--- src/rtl/ula_sequencer.sv ---
// Issue/writeback controller for the external combinational ULA: it accepts instructions,
// drives registered operands, and writes results back to a 4-entry register file and Z/C flags.
module ula_sequencer #(
   parameter int WIDTH = 4
) (
   input  logic               clk,
   input  logic               rst_n,
   input  logic               instr_valid,
   output logic               instr_ready,
   input  logic [3:0]         instr_op,
   input  logic [1:0]         instr_rd,
   input  logic [1:0]         instr_ra,
   input  logic [1:0]         instr_rb,
   input  logic [WIDTH-1:0]   instr_imm,
   input  logic               instr_use_imm,
   input  logic               instr_cin_en,
   output logic [WIDTH-1:0]   alu_a,
   output logic [WIDTH-1:0]   alu_b,
   output logic [3:0]         alu_op,
   output logic               alu_cin,
   input  logic [2*WIDTH-1:0] alu_s,
   input  logic               alu_cout,
   output logic               res_valid,
   output logic [1:0]         res_rd,
   output logic [WIDTH-1:0]   res_data,
   output logic               flag_z,
   output logic               flag_c,
   output logic               err_div0,
   input  logic [1:0]         dbg_sel,
   output logic [WIDTH-1:0]   dbg_data
);

   localparam logic [3:0] OP_ADD = 4'd0;
   localparam logic [3:0] OP_SUB = 4'd1;
   localparam logic [3:0] OP_MUL = 4'd2;
   localparam logic [3:0] OP_DIV = 4'd3;
   localparam logic [3:0] OP_INC = 4'd4;
   localparam logic [3:0] OP_DEC = 4'd5;
   localparam logic [3:0] OP_CMP = 4'd6;
   localparam logic [3:0] OP_SHL = 4'd11;
   localparam logic [3:0] OP_LDI = 4'd15;

   typedef enum logic [1:0] {ST_IDLE, ST_EXEC, ST_WB_HI} state_t;

   state_t           r_state;
   state_t           w_state_nxt;
   logic [WIDTH-1:0] r_regs [4];
   logic [WIDTH-1:0] r_alu_a;
   logic [WIDTH-1:0] r_alu_b;
   logic [3:0]       r_alu_op;
   logic             r_alu_cin;
   logic [1:0]       r_rd;
   logic [WIDTH-1:0] r_imm;
   logic             r_res_valid;
   logic [1:0]       r_res_rd;
   logic [WIDTH-1:0] r_res_data;
   logic             r_flag_z;
   logic             r_flag_c;
   logic             r_err_div0;

   logic             w_accept;
   logic             w_we;
   logic [1:0]       w_wr_idx;
   logic [WIDTH-1:0] w_wr_data;
   logic             w_z_we;
   logic             w_z_nxt;
   logic             w_c_we;
   logic             w_c_nxt;
   logic             w_div0_set;

   assign w_accept = (r_state == ST_IDLE) && instr_valid;

   // NOTE: every signal gets a default before the case so no path leaves it unassigned (no latches).
   always_comb begin
      w_state_nxt = r_state;
      w_we        = 1'b0;
      w_wr_idx    = r_rd;
      w_wr_data   = alu_s[WIDTH-1:0];
      w_z_we      = 1'b0;
      w_z_nxt     = 1'b0;
      w_c_we      = 1'b0;
      w_c_nxt     = 1'b0;
      w_div0_set  = 1'b0;
      case (r_state)
         ST_IDLE: begin
            if (instr_valid) w_state_nxt = ST_EXEC;
         end
         ST_EXEC: begin
            w_state_nxt = ST_IDLE;
            if (r_alu_op == OP_LDI) begin
               w_we      = 1'b1;
               w_wr_data = r_imm;
               w_z_we    = 1'b1;
               w_z_nxt   = (r_imm == '0);
            end else if (r_alu_op == OP_CMP) begin
               w_z_we  = 1'b1;
               w_z_nxt = alu_s[0];
            end else if (r_alu_op == OP_DIV && r_alu_b == '0) begin
               w_div0_set = 1'b1;
            end else if (r_alu_op == OP_MUL || r_alu_op == OP_DIV) begin
               w_we        = 1'b1;
               w_state_nxt = ST_WB_HI;
            end else begin
               w_we    = 1'b1;
               w_z_we  = 1'b1;
               w_z_nxt = (alu_s[WIDTH-1:0] == '0);
               w_c_we  = r_alu_op inside {OP_ADD, OP_SUB, OP_INC, OP_DEC, OP_SHL};
               w_c_nxt = alu_cout;
            end
         end
         ST_WB_HI: begin
            // High half goes to the next register; the 2-bit index wraps R3 -> R0.
            w_state_nxt = ST_IDLE;
            w_we        = 1'b1;
            w_wr_idx    = r_rd + 2'd1;
            w_wr_data   = alu_s[2*WIDTH-1:WIDTH];
            w_z_we      = 1'b1;
            w_z_nxt     = (alu_s == '0);
            w_c_we      = 1'b1;
            w_c_nxt     = 1'b0;
         end
         default: w_state_nxt = ST_IDLE;
      endcase
   end

   // NOTE: sequential state uses non-blocking assignments so all registers update from pre-edge values.
   always_ff @(posedge clk) begin
      if (!rst_n) begin
         r_state     <= ST_IDLE;
         // NOTE: the register file is architecturally visible and must read zero after reset.
         for (int i = 0; i < 4; i++) r_regs[i] <= '0;
         r_alu_a     <= '0;
         r_alu_b     <= '0;
         r_alu_op    <= '0;
         r_alu_cin   <= 1'b0;
         r_rd        <= '0;
         r_imm       <= '0;
         r_res_valid <= 1'b0;
         r_res_rd    <= '0;
         r_res_data  <= '0;
         r_flag_z    <= 1'b0;
         r_flag_c    <= 1'b0;
         r_err_div0  <= 1'b0;
      end else begin
         r_state     <= w_state_nxt;
         r_res_valid <= w_we;
         if (w_accept) begin
            r_alu_a   <= r_regs[instr_ra];
            r_alu_b   <= instr_use_imm ? instr_imm : r_regs[instr_rb];
            r_alu_op  <= instr_op;
            r_alu_cin <= (instr_op == OP_ADD && instr_cin_en) ? r_flag_c : 1'b0;
            r_rd      <= instr_rd;
            r_imm     <= instr_imm;
         end
         if (w_we) begin
            r_regs[w_wr_idx] <= w_wr_data;
            r_res_rd         <= w_wr_idx;
            r_res_data       <= w_wr_data;
         end
         if (w_z_we)     r_flag_z   <= w_z_nxt;
         if (w_c_we)     r_flag_c   <= w_c_nxt;
         if (w_div0_set) r_err_div0 <= 1'b1;
      end
   end

   assign instr_ready = (r_state == ST_IDLE);
   assign alu_a       = r_alu_a;
   assign alu_b       = r_alu_b;
   assign alu_op      = r_alu_op;
   assign alu_cin     = r_alu_cin;
   assign res_valid   = r_res_valid;
   assign res_rd      = r_res_rd;
   assign res_data    = r_res_data;
   assign flag_z      = r_flag_z;
   assign flag_c      = r_flag_c;
   assign err_div0    = r_err_div0;
   assign dbg_data    = r_regs[dbg_sel];

endmodule

--- config.mk ---
export PLATFORM = asap7
export DESIGN_NAME = ula_sequencer
export DESIGN_NICKNAME = d
export VERILOG_FILES = /design/src/rtl/ula_sequencer.sv
export SDC_FILE = /design/constraint.sdc
export NUM_CORES = 1
export LEC_CHECK = 0
export ABC_CLOCK_PERIOD_IN_PS = 226
export BUFFER_PORTS_ARGS = -buffer_cell BUFx2_ASAP7_75t_R
export CAP_MARGIN = 25
export CORE_MARGIN = 2
export CORE_UTILIZATION = 51
export CORNER = TC
export CTS_CLUSTER_DIAMETER = 40
export DETAILED_ROUTE_END_ITERATION = 8
export PLACE_DENSITY = 0.78
export SYNTH_ARGS = -nofsm -noshare
export SYNTH_HDL_FRONTEND = slang
export SYNTH_SLANG_ARGS = --single-unit
--- constraint.sdc ---
# times in ps, capacitances in fF
create_clock -name clk -period 226 [get_ports clk]
set_input_delay 11.3 -clock clk [delete_from_list [all_inputs] [get_ports clk]]
set_output_delay 11.3 -clock clk [all_outputs]
set_load 3 [all_outputs]
## Yosys cells after proc, flatten, opt, wreduce, memory -nomap -nowiden

Memory sizes are Yosys's and may differ from the RTL's. A register that Yosys moved wholly into a read port is not among the register bits.
Index checks and enable logic that the tools add are counted.

- Bits in registers: 27
- Memory bits (writable): 16
- Output and inout port bits: 28
- Logic and storage cells: 85
- Memories kept: 1

- Add/subtract/negate cells: 1
- Equality and inequality tests: 11
- Mux-type cells: 46
- Reductions and logical operators: 14

Memory list:

| name | words | bits a word | rd ports | clocked after Yosys merged registers in | write ports | RTL line | source |
|---|---|---|---|---|---|---|---|
| r_regs | 4 | 4 | 3 | 1 | 4 | 47 | `logic [WIDTH-1:0] r_regs [4];` |

Operators with widths:

| kind | number |
|---|---|
| $mux W1 | 30 |
| $logic_not A4 Y1 | 5 |
| $mux W2 | 7 |
| $eq A4 B3 Y1 const B | 3 |
| $mux W4 | 3 |
| $eq A4 B2 Y1 const B | 2 |
| $eq A4 B4 Y1 const B | 2 |
| $logic_not A8 Y1 | 1 |
| $pmux W1 S2 | 4 |
| $pmux W4 S2 | 1 |
| $reduce_bool A5 Y1 | 1 |
| $eq A4 B1 Y1 const B | 1 |
| $pmux W2 S2 | 1 |
| $reduce_or A4 Y1 | 1 |
| $logic_and A1 B1 Y1 | 3 |
| $add A2 B1 Y2 const B | 1 |
| $eq A2 B1 Y1 const B | 1 |
| $eq A2 B2 Y1 const B | 1 |
| $logic_not A2 Y1 | 1 |
| $ne A2 B2 Y1 const B | 1 |
| $logic_not A1 Y1 | 1 |
| $logic_or A1 B1 Y1 | 1 |

## Longest topological paths before layout

Gate-level depths: netlist (run 1).

- Word-level depth: 11
- Depth in mapped cells: 7

## Worst setup path before layout (run 1)

No wires, ideal clock.

- Kind: flip-flop to flip-flop
- Start: reg r_alu_op[1] (netlist: alu_op[1])
- End: reg r_flag_z (netlist: flag_z)
- Setup time: 20.1 ps
- Data arrival time: 238.6 ps
- Data required time: 205.9 ps
- Path slack: -32.7 ps
- Cell stages (with the launch flop): 6
- Buffers on the path: 0
- Clock period less this slack: 258.7 ps
- Path through: DFFHQNx1 NOR2x1 AND5x2 AND5x1 AO211x2 OA211x2

- Cells in the longest elaborated chain, start to end: 7

RTL lines:

| element | RTL line | source |
|---|---|---|
| start, declared | 50 | `logic [3:0] r_alu_op;` |
| start signal, assigned | 150 | `r_alu_op <= instr_op;` |
| $eq A4 B2 Y1 (on tied branches) | 100, 98 |  |
| $logic_or A1 B1 Y1 | 100 | `end else if (r_alu_op == OP_MUL \|\| r_alu_op == OP_DIV) begin` |
| $mux W1 | 100 |  |
| $mux W1 | 98 | `end else if (r_alu_op == OP_DIV && r_alu_b == '0) begin` |
| $mux W1 | 95 | `end else if (r_alu_op == OP_CMP) begin` |
| $mux W1 | 90 | `if (r_alu_op == OP_LDI) begin` |
| $pmux W1 S2 | 84 | `case (r_state)` |
| end signal, assigned | 160 | `if (w_z_we) r_flag_z <= w_z_nxt;` |
| end, declared | 57 | `logic r_flag_z;` |

Several ways; a longest one is shown, not always the timed one.
A chain may end at the register's enable or synchronous reset.

==> results of run 1 <==
critical path, delay by kind of cell, from the launching register on:
kind / cells / cell delay (ps)
simple gates: 3 / 112
compound gates: 2 / 48
buf+inv: 1 / 23
flops: 1 / 65
metrics by stage:
stage	hold slack (ps)	worst slack, ps	std cells
2_1_floorplan	18.3	-32.7	336
3_3_place_gp	47.0	-23.4	485
3_5_place_dp	47.4	-25.7	485
4_1_cts	0.324	-28.2	530
5_1_grt	0.344	-34.8	538
6_report	2.52	-35.3	538
cell families after synthesis:
group	after synthesis	share of synthesized area
AND/OR/NAND/NOR	112	0.248
AO/OA/AOI/OAI	103	0.314
buffers and inverters	72	0.0990
flip-flops	47	0.331
XOR/XNOR	2	0.00775
cell usage in the layout (no fill, tap or decap), types with 8 or more instances in the layout:
cell type,netlist,final
BUFx2,11,80
NOR2x1,14,14
OA211x2,39,39
OR2x2,12,12
BUFx3,2,58
DFFHQNx1,47,47
INVx1,48,47
AO21x2,10,11
OR3x1,19,18
NAND2x1,27,24
AO21x1,13,12
AND2x2,21,20
OA21x2,11,11
AOI221x1,12,12
OAI22x1,8,8
BUFx6f,3,14
metal layers:
layer  global-route usage  part of all wire  up-vias  wire length [um]
M7                      0                 0        -                 0
M6                      0                 0        0                 0
M5                 0.0232             0.046        0                48
M4                 0.0321              0.11       41               116
M3                  0.165              0.52      205               541
M2                  0.140              0.33     1898               340
M1                      -                 -     1446                 -
final cells by class:
cell class | instances | area [um2] | share of cell area
multi-input combinational | 217 | 24.2 | 0.433
clock buffer | 7 | 0.919 | 0.0164
tap | 64 | 1.87 | 0.0334
clock inverter | 1 | 0.102 | 0.00182
timing repair buffer | 147 | 12.6 | 0.225
inverter | 55 | 2.58 | 0.0461
sequential | 47 | 13.7 | 0.245
where the power goes:
| part | switching (mW) | internal (mW) | total, mW |
|---|---|---|---|
| Sequential | 0.00915 | 0.260 | 0.269 |
| Combinational | 0.0745 | 0.0821 | 0.157 |
| Clock | 0.0869 | 0.0774 | 0.164 |
| Total | 0.171 | 0.420 | 0.590 |
registers in the layout (all words and copies together), names as in the netlist, 2 cells and up:
signal    cells
alu_a         4
alu_b         4
alu_op        4
r_imm         4
r_rd          2
r_regs       16
r_state       2
res_data      4
res_rd        2
worst min path at each step:
stage / from / end / slack, ps / depth (start not counted)
after floorplan: rst_n / alu_cin / 18 / 2
after global routing: instr_op[2] / alu_cin / 0.3 / 5
after global placement: instr_rd[1] / r_rd[1] / 47 / 2
final: instr_op[2] / alu_cin / 3 / 5
after CTS: instr_imm[3] / alu_b[3] / 0.3 / 3
after detailed placement: instr_rd[1] / r_rd[1] / 47 / 2
repair_timing:
action	CTS	global route
setup buffers	15	6
pin swaps	18	11
cloned	1	0
hold endpoints to repair	12	2
resized for setup	16	13
setup endpoints to repair	49	49
hold buffers	21	2
==> results.cfg, run 1 <==
[run_status]
outcome = finished with violations
failed_checks = negative setup slack

[global_routing]
grt_max_degree = 34
grt_first_pass_wirelength_um = 1620
grt_usage = 0.0746
grt_overflow = 0
grt_pass1_vias = 3387

[sta]
max_slew_margin = 0.748
period_needed_ps = 261
max_freq_mhz = 3830
rsz0062_at_grt = true
tightest_slew_ps = 80.5
drv_slew = 0
tns_ps = -939
finalClockSkew_ps = 6.75
setup_viol = 49
hold_viol = 0
setup_slack_ps = -35.3
finalCritPeriodShare = 1.16

[synthesis]
syn_inst = 336
yosysUniqueCellTypes = 36
synth_seq_area_share = 0.331
synthTopCellsByCount = 48 x INVx1, 47 x DFFHQNx1, 39 x OA211x2
syn_area_per_cell_um2 = 0.123
synth.area.top_cells = DFFHQNx1 33%, OA211x2 11%, AOI221x1 5.9%
synth-main-ff-cell = DFFHQNx1
yosysWarnings = 1
yosysMostFrequentCell = INVx1
syn_nets = 366
netlist_area_um2 = 41.4
synth_area_leader_cell = DFFHQNx1
yosysTopAreaCellShare = 0.331
synthArstFlopShare = 0
synth_seq_cells = 47

[cts]
htreeDepth = 2
clock_latency_ps = 59
ctsLongestPathBuffers = 2
cts_tree = built
clk_pin_slew_ps = 50
clock-sinks = 47
cts-root-buf = BUFx2
cts_inserted_buffers = 5

[flow_run]
cap_violations = 0

[die]
die_x_um = 13.0
row_count = 32
dieArea_um2 = 169
io_pins = 58
core_area_um2 = 77.0
die_h_um = 13.0
start_util = 0.538

[power_and_ir_drop]
peakVddDrop_v = 0.00354
finalPower_mw = 0.590
powerDensity_nw_per_um2 = 10600
power.leakage_nw = 57.6

[placement]
io_buffers = 57
place_area_um2 = 50.2
hpwlAfterDp_um = 782
place.gp.congestion = 0.592

[final_layout]
drive_gt1_frac = 0.576
syn2layout_area_growth_pct = 35.2
fin_area_um2 = 56.0
num_antenna_cells = 0
nets = 503
fillCellCount = 379
final_core_util = 0.727

[worst_setup_path]
reg2reg_slack_ps = -35
critPathCapture = r_regs[2][0]
startpoint_type = flop
crit_fanout = 10
path_class = flop to flop
end_kind = flop
crit_start = alu_b[0]
reg2reg_to = r_regs[2][0]
cpMaxStageDelayCell = DFFHQNx1
slowest_delay_ps = 65
cp_cell_sequence = AND4x1 > AND4x2 > OR4x1 > BUFx6f > AO21x2 > AO21x2
cpMostUsedCell = AO21x2
r2r_start = alu_b[0]
required_ps = 274
r2r_cells = 6
arrival_ps = 309

[drt]
drt_pre_antenna_iters = 2
vias = 3590
drt_iter0_markers = 91
ant_nets = 0
routed_wl_um = 1050
post_drt_wl_per_cell_um = 1.94
viasPerCell = 6.67
drcViolationCount = 0

[worst_hold_path]
hold_class = input port to flop
Note: power is estimated with default switching activity, not from simulation.
==> run 2, diff against run 1 <==
Settings changed: BUFFER_PORTS_ARGS -buffer_cell BUFx2_ASAP7_75t_R to -buffer_cell BUFx4_ASAP7_75t_R, CELL_PAD_IN_SITES_DETAIL_PLACEMENT from default to 0, CELL_PAD_IN_SITES_GLOBAL_PLACEMENT from default to 1, CORE_UTILIZATION 51 to 40, PLACE_DENSITY 0.78 to default, PLACE_DENSITY_LB_ADDON from default to 0.1.
==> results.cfg, run 2 (synthesized netlist as in run 1, its figures left out) <==
[run_status]
outcome = finished with violations
failed_checks = negative setup slack

[drt]
wl_m4_um = 80
routed_wl_um = 1110
ant_nets = 0
post_drt_wl_per_cell_um = 2.02
drt_iter0_markers = 34
drt_pre_antenna_iters = 2
viasPerCell = 6.43
drt-m2-wl_um = 434
drcViolationCount = 0
vias = 3531
routed-wl-m3_um = 553

[sta]
max_slew_margin = 0.741
tns_ps = -574
hold_viol = 0
rsz0062_at_grt = true
max_freq_mhz = 3910
finalClockSkew_ps = 5.62
period_needed_ps = 256
setup_slack_ps = -29.9
setup_viol = 29
tightest_slew_ps = 82.7
drv_slew = 0
hold_slack_ps = 5.19
finalCritPeriodShare = 1.13

[final_layout]
mostFrequentLayoutCells = 62 x BUFx3, 52 x BUFx4, 47 x INVx1
syn2layout_area_growth_pct = 39.5
regArea_um2 = 13.7
multi_input_area_um2 = 24.3
fillCellCount = 548
final_common_cell = BUFx3
drive_gt1_frac = 0.573
layout.cells.non_filler = 549
largest_reg_flops = 16
nets = 504
num_antenna_cells = 0
max_flop_register = r_regs

[cts]
clk_pin_slew_ps = 43
cts-root-buf = BUFx2
clock_latency_ps = 58
clock-sinks = 47
cts_tree = built
ctsLongestPathBuffers = 2
cts_inserted_buffers = 5
htreeDepth = 2

[worst_setup_path]
r2r_cells = 6
crit_fanout = 8
path_class = flop to flop
crit_start = alu_b[2]
startpoint_type = flop
reg2reg_slack_ps = -30
arrival_ps = 316
critPathCapture = r_regs[0][0]
required_ps = 286
r2r_start = alu_b[2]
reg2reg_to = r_regs[0][0]
end_kind = flop

[global_routing]
grt_first_pass_wirelength_um = 1670
grt_overflow = 0
grt_pass1_vias = 3222
grt_usage = 0.0661
grt_max_degree = 34

[placement]
io_buffers = 57
place.gp.congestion = 0.546
place_inst = 498
hpwlAfterDp_um = 867

[flow_run]
cap_violations = 0

[power_and_ir_drop]
powerDensity_nw_per_um2 = 9840
peakVddDrop_v = 0.00329
power.leakage_nw = 61.2

[worst_hold_path]
hold_class = input port to flop

[die]
core_area_um2 = 101
start_util = 0.410
dieArea_um2 = 201
die_x_um = 14.2
row_count = 37
die_h_um = 14.2
io_pins = 58
## run 2: cell type report
class | count | share of cell area
Sequential cell | 47 | 0.238
Tap cell | 74 | 0.0374
Multi-Input combinational cell | 218 | 0.422
Clock inverter | 1 | 0.00126
Inverter | 55 | 0.0447
Clock buffer | 7 | 0.0119
Timing Repair Buffer | 147 | 0.246
## run 2: what timing repair did
action,in CTS,in global routing
setup buffers,14,9
hold buffers,11,8
cloned,1,2
resized for setup,24,14
pin swaps,17,13
setup endpoints to repair,41,43
endpoints found under the hold margin,10,8
## run 2: report_power, final
group / switching [mW] / leakage (nW) / total (mW) / internal [mW]
Combinational: 0.0760 / 49.8 / 0.169 / 0.0925
Sequential: 0.00810 / 10.5 / 0.269 / 0.260
Clock: 0.0804 / 0.861 / 0.131 / 0.0509
Total: 0.165 / 61.2 / 0.569 / 0.404
## run 2: worst min-delay path by stage
stage                 start     endpoint  slack (ps)  cells past startpoint
2_1_floorplan         rst_n      alu_cin          18                      2
3_3_place_gp      res_rd[0]    res_rd[0]          53                      1
3_5_place_dp    res_data[1]  res_data[1]          52                      1
4_1_cts         instr_rd[0]      r_rd[0]         0.9                      3
5_1_grt        instr_imm[1]     r_imm[1]        -0.2                      3
6_report       instr_imm[1]     r_imm[1]           5                      3
## run 2: routing by layer
metal / up-vias / track usage / part of all wire
M1: 1449 / - / -
M2: 1911 / 0.136 / 0.39
M3: 135 / 0.138 / 0.50
M4: 36 / 0.0255 / 0.072
M5: 0 / 0.0198 / 0.035
M6: 0 / 0 / 0
M7: - / 0 / 0
## run 2: metrics by stage
step / setup slack [ps] / area [um2] / utilization / power, mW
global route: -35.8 / 57.8 / 0.572 / 0.587
finish: -29.9 / 57.8 / 0.572 / 0.569
floorplan: -32.7 / 41.4 / - / 0.374
CTS: -30.1 / 55.8 / 0.553 / 0.562
global placement: -29.6 / 52.2 / 0.517 / 0.429
detailed placement: -29.5 / 52.2 / 0.517 / 0.429
## run 2: critical path: stages (launching register included)
cell	delay (ps)
DFFHQNx1	63
AND4x1	37
AND4x2	46
OR4x1	30
BUFx6f	26
AOI221x1	22
AO21x2	30
==> run 3, diff against run 2 <==
Settings changed: ABC_CLOCK_PERIOD_IN_PS 226 to 270, CORE_UTILIZATION 40 to 44.
Clock period 226 ps to 270 ps, I/O delays scaled along.
==> results.cfg, run 3 (synthesized netlist as in run 1, its figures left out) <==
[run_status]
outcome = complete, no violations

[die]
start_util = 0.456
die_h_um = 13.7
io_pins = 58
die_x_um = 13.7
core_area_um2 = 90.8
dieArea_um2 = 188
row_count = 35

[sta]
tns_ps = 0
hold_viol = 0
finalClockSkew_ps = 5.71
drv_slew = 0
max_slew_margin = 0.744
finalCritPeriodShare = 0.963
setup_viol = 0
period_needed_ps = 260
tightest_slew_ps = 82.0
max_freq_mhz = 3850
rsz0062_at_grt = false

[cts]
cts_tree = built
clock-sinks = 47
cts-root-buf = BUFx2
cts_inserted_buffers = 5
ctsLongestPathBuffers = 2
clk_pin_slew_ps = 43
clock_latency_ps = 58
htreeDepth = 2

[final_layout]
final_core_util = 0.570
max_flop_register = r_regs
nets = 448
largest_reg_flops = 16
syn2layout_area_growth_pct = 25.1
final_common_cell = BUFx4
fin_area_um2 = 51.8
num_antenna_cells = 0
drive_gt1_frac = 0.494
mostFrequentLayoutCells = 57 x BUFx4, 48 x INVx1, 47 x DFFHQNx1

[drt]
viasPerCell = 6.67
drt_pre_antenna_iters = 4
post_drt_wl_per_cell_um = 2.00
vias = 3260
drcViolationCount = 0
drt_iter0_markers = 73
routed_wl_um = 980
ant_nets = 0

[worst_hold_path]
hold_depth = 3
hold_end = r_rd[1]
hold_start = instr_rd[1]
hold_class = input port to flop

[worst_setup_path]
end_kind = flop
arrival_ps = 301
reg2reg_to = res_data[0]
required_ps = 311
path_class = flop to flop
r2r_start = alu_b[3]
crit_fanout = 5
reg2reg_slack_ps = 10
startpoint_type = flop
r2r_cells = 6

[power_and_ir_drop]
power.leakage_nw = 50.2
powerDensity_nw_per_um2 = 9280
peakVddDrop_v = 0.00273
finalPower_mw = 0.480

[placement]
place_area_um2 = 49.8
hpwlAfterDp_um = 802
place.gp.congestion = 0.582
io_buffers = 57

[flow_run]
cap_violations = 0

[global_routing]
grt_pass1_vias = 3062
grt_usage = 0.0620
grt_overflow = 0
grt_max_degree = 34
grt_first_pass_wirelength_um = 1530
-- run 3: power by group --
part	switching, mW	internal [mW]
sequential	0.00739	0.218
combinational	0.0570	0.0624
clock	0.0668	0.0689
-- run 3: worst max-delay path by stage --
stage | from | to | slack (ps) | cells past startpoint
floorplan | alu_op[1] | flag_z | 11 | 5
global placement | r_state[1] | res_data[1] | 14 | 6
detailed placement | r_state[1] | res_data[2] | 13 | 6
CTS | alu_b[3] | res_data[1] | 4 | 6
global route | alu_op[1] | res_data[3] | 0.1 | 6
finish | alu_b[3] | res_data[0] | 10 | 6
-- run 3: worst max-delay path, stage by stage, from the launching register on --
cell and delay [ps]:
DFFHQNx1 63, AND4x1 36, AND4x2 46, BUFx3 23, OR3x1 24, NAND2x1 30
OAI22x1 20
-- run 3: per-layer routing --
layer,track usage,part of all wire,vias to the layer above,wire length [um]
M7,0,0,-,0
M6,0,0,0,0
M5,0.0204,0.040,0,39
M4,0.0235,0.070,45,69
M3,0.137,0.52,125,506
M2,0.117,0.37,1754,364
M1,-,-,1336,-
-- run 3: repair_timing --
item,CTS,global route
setup buffers,0,2
hold endpoints to repair,10,0
resized for setup,0,1
setup endpoints to repair,0,10
hold buffers,11,0
-- run 3: final cells by class --
type / count / area, um2
well taps: 70 / 2.04
inverters: 55 / 2.57
flip-flops and latches: 47 / 13.7
fillers: 513 / 39.0
multi-input cells: 217 / 23.6
clock buffers: 8 / 1.04
repair buffers: 92 / 8.84
-- run 3: metrics by stage --
stage / hold slack [ps] / cells / worst slack (ps)
after floorplan: 20.5 / 336 / 11.3
after global placement: 52.4 / 468 / 13.6
after detailed placement: 52.4 / 468 / 12.5
after CTS: 4.54 / 487 / 3.66
after global routing: 1.51 / 489 / 0.112
final: 5.74 / 489 / 10.1
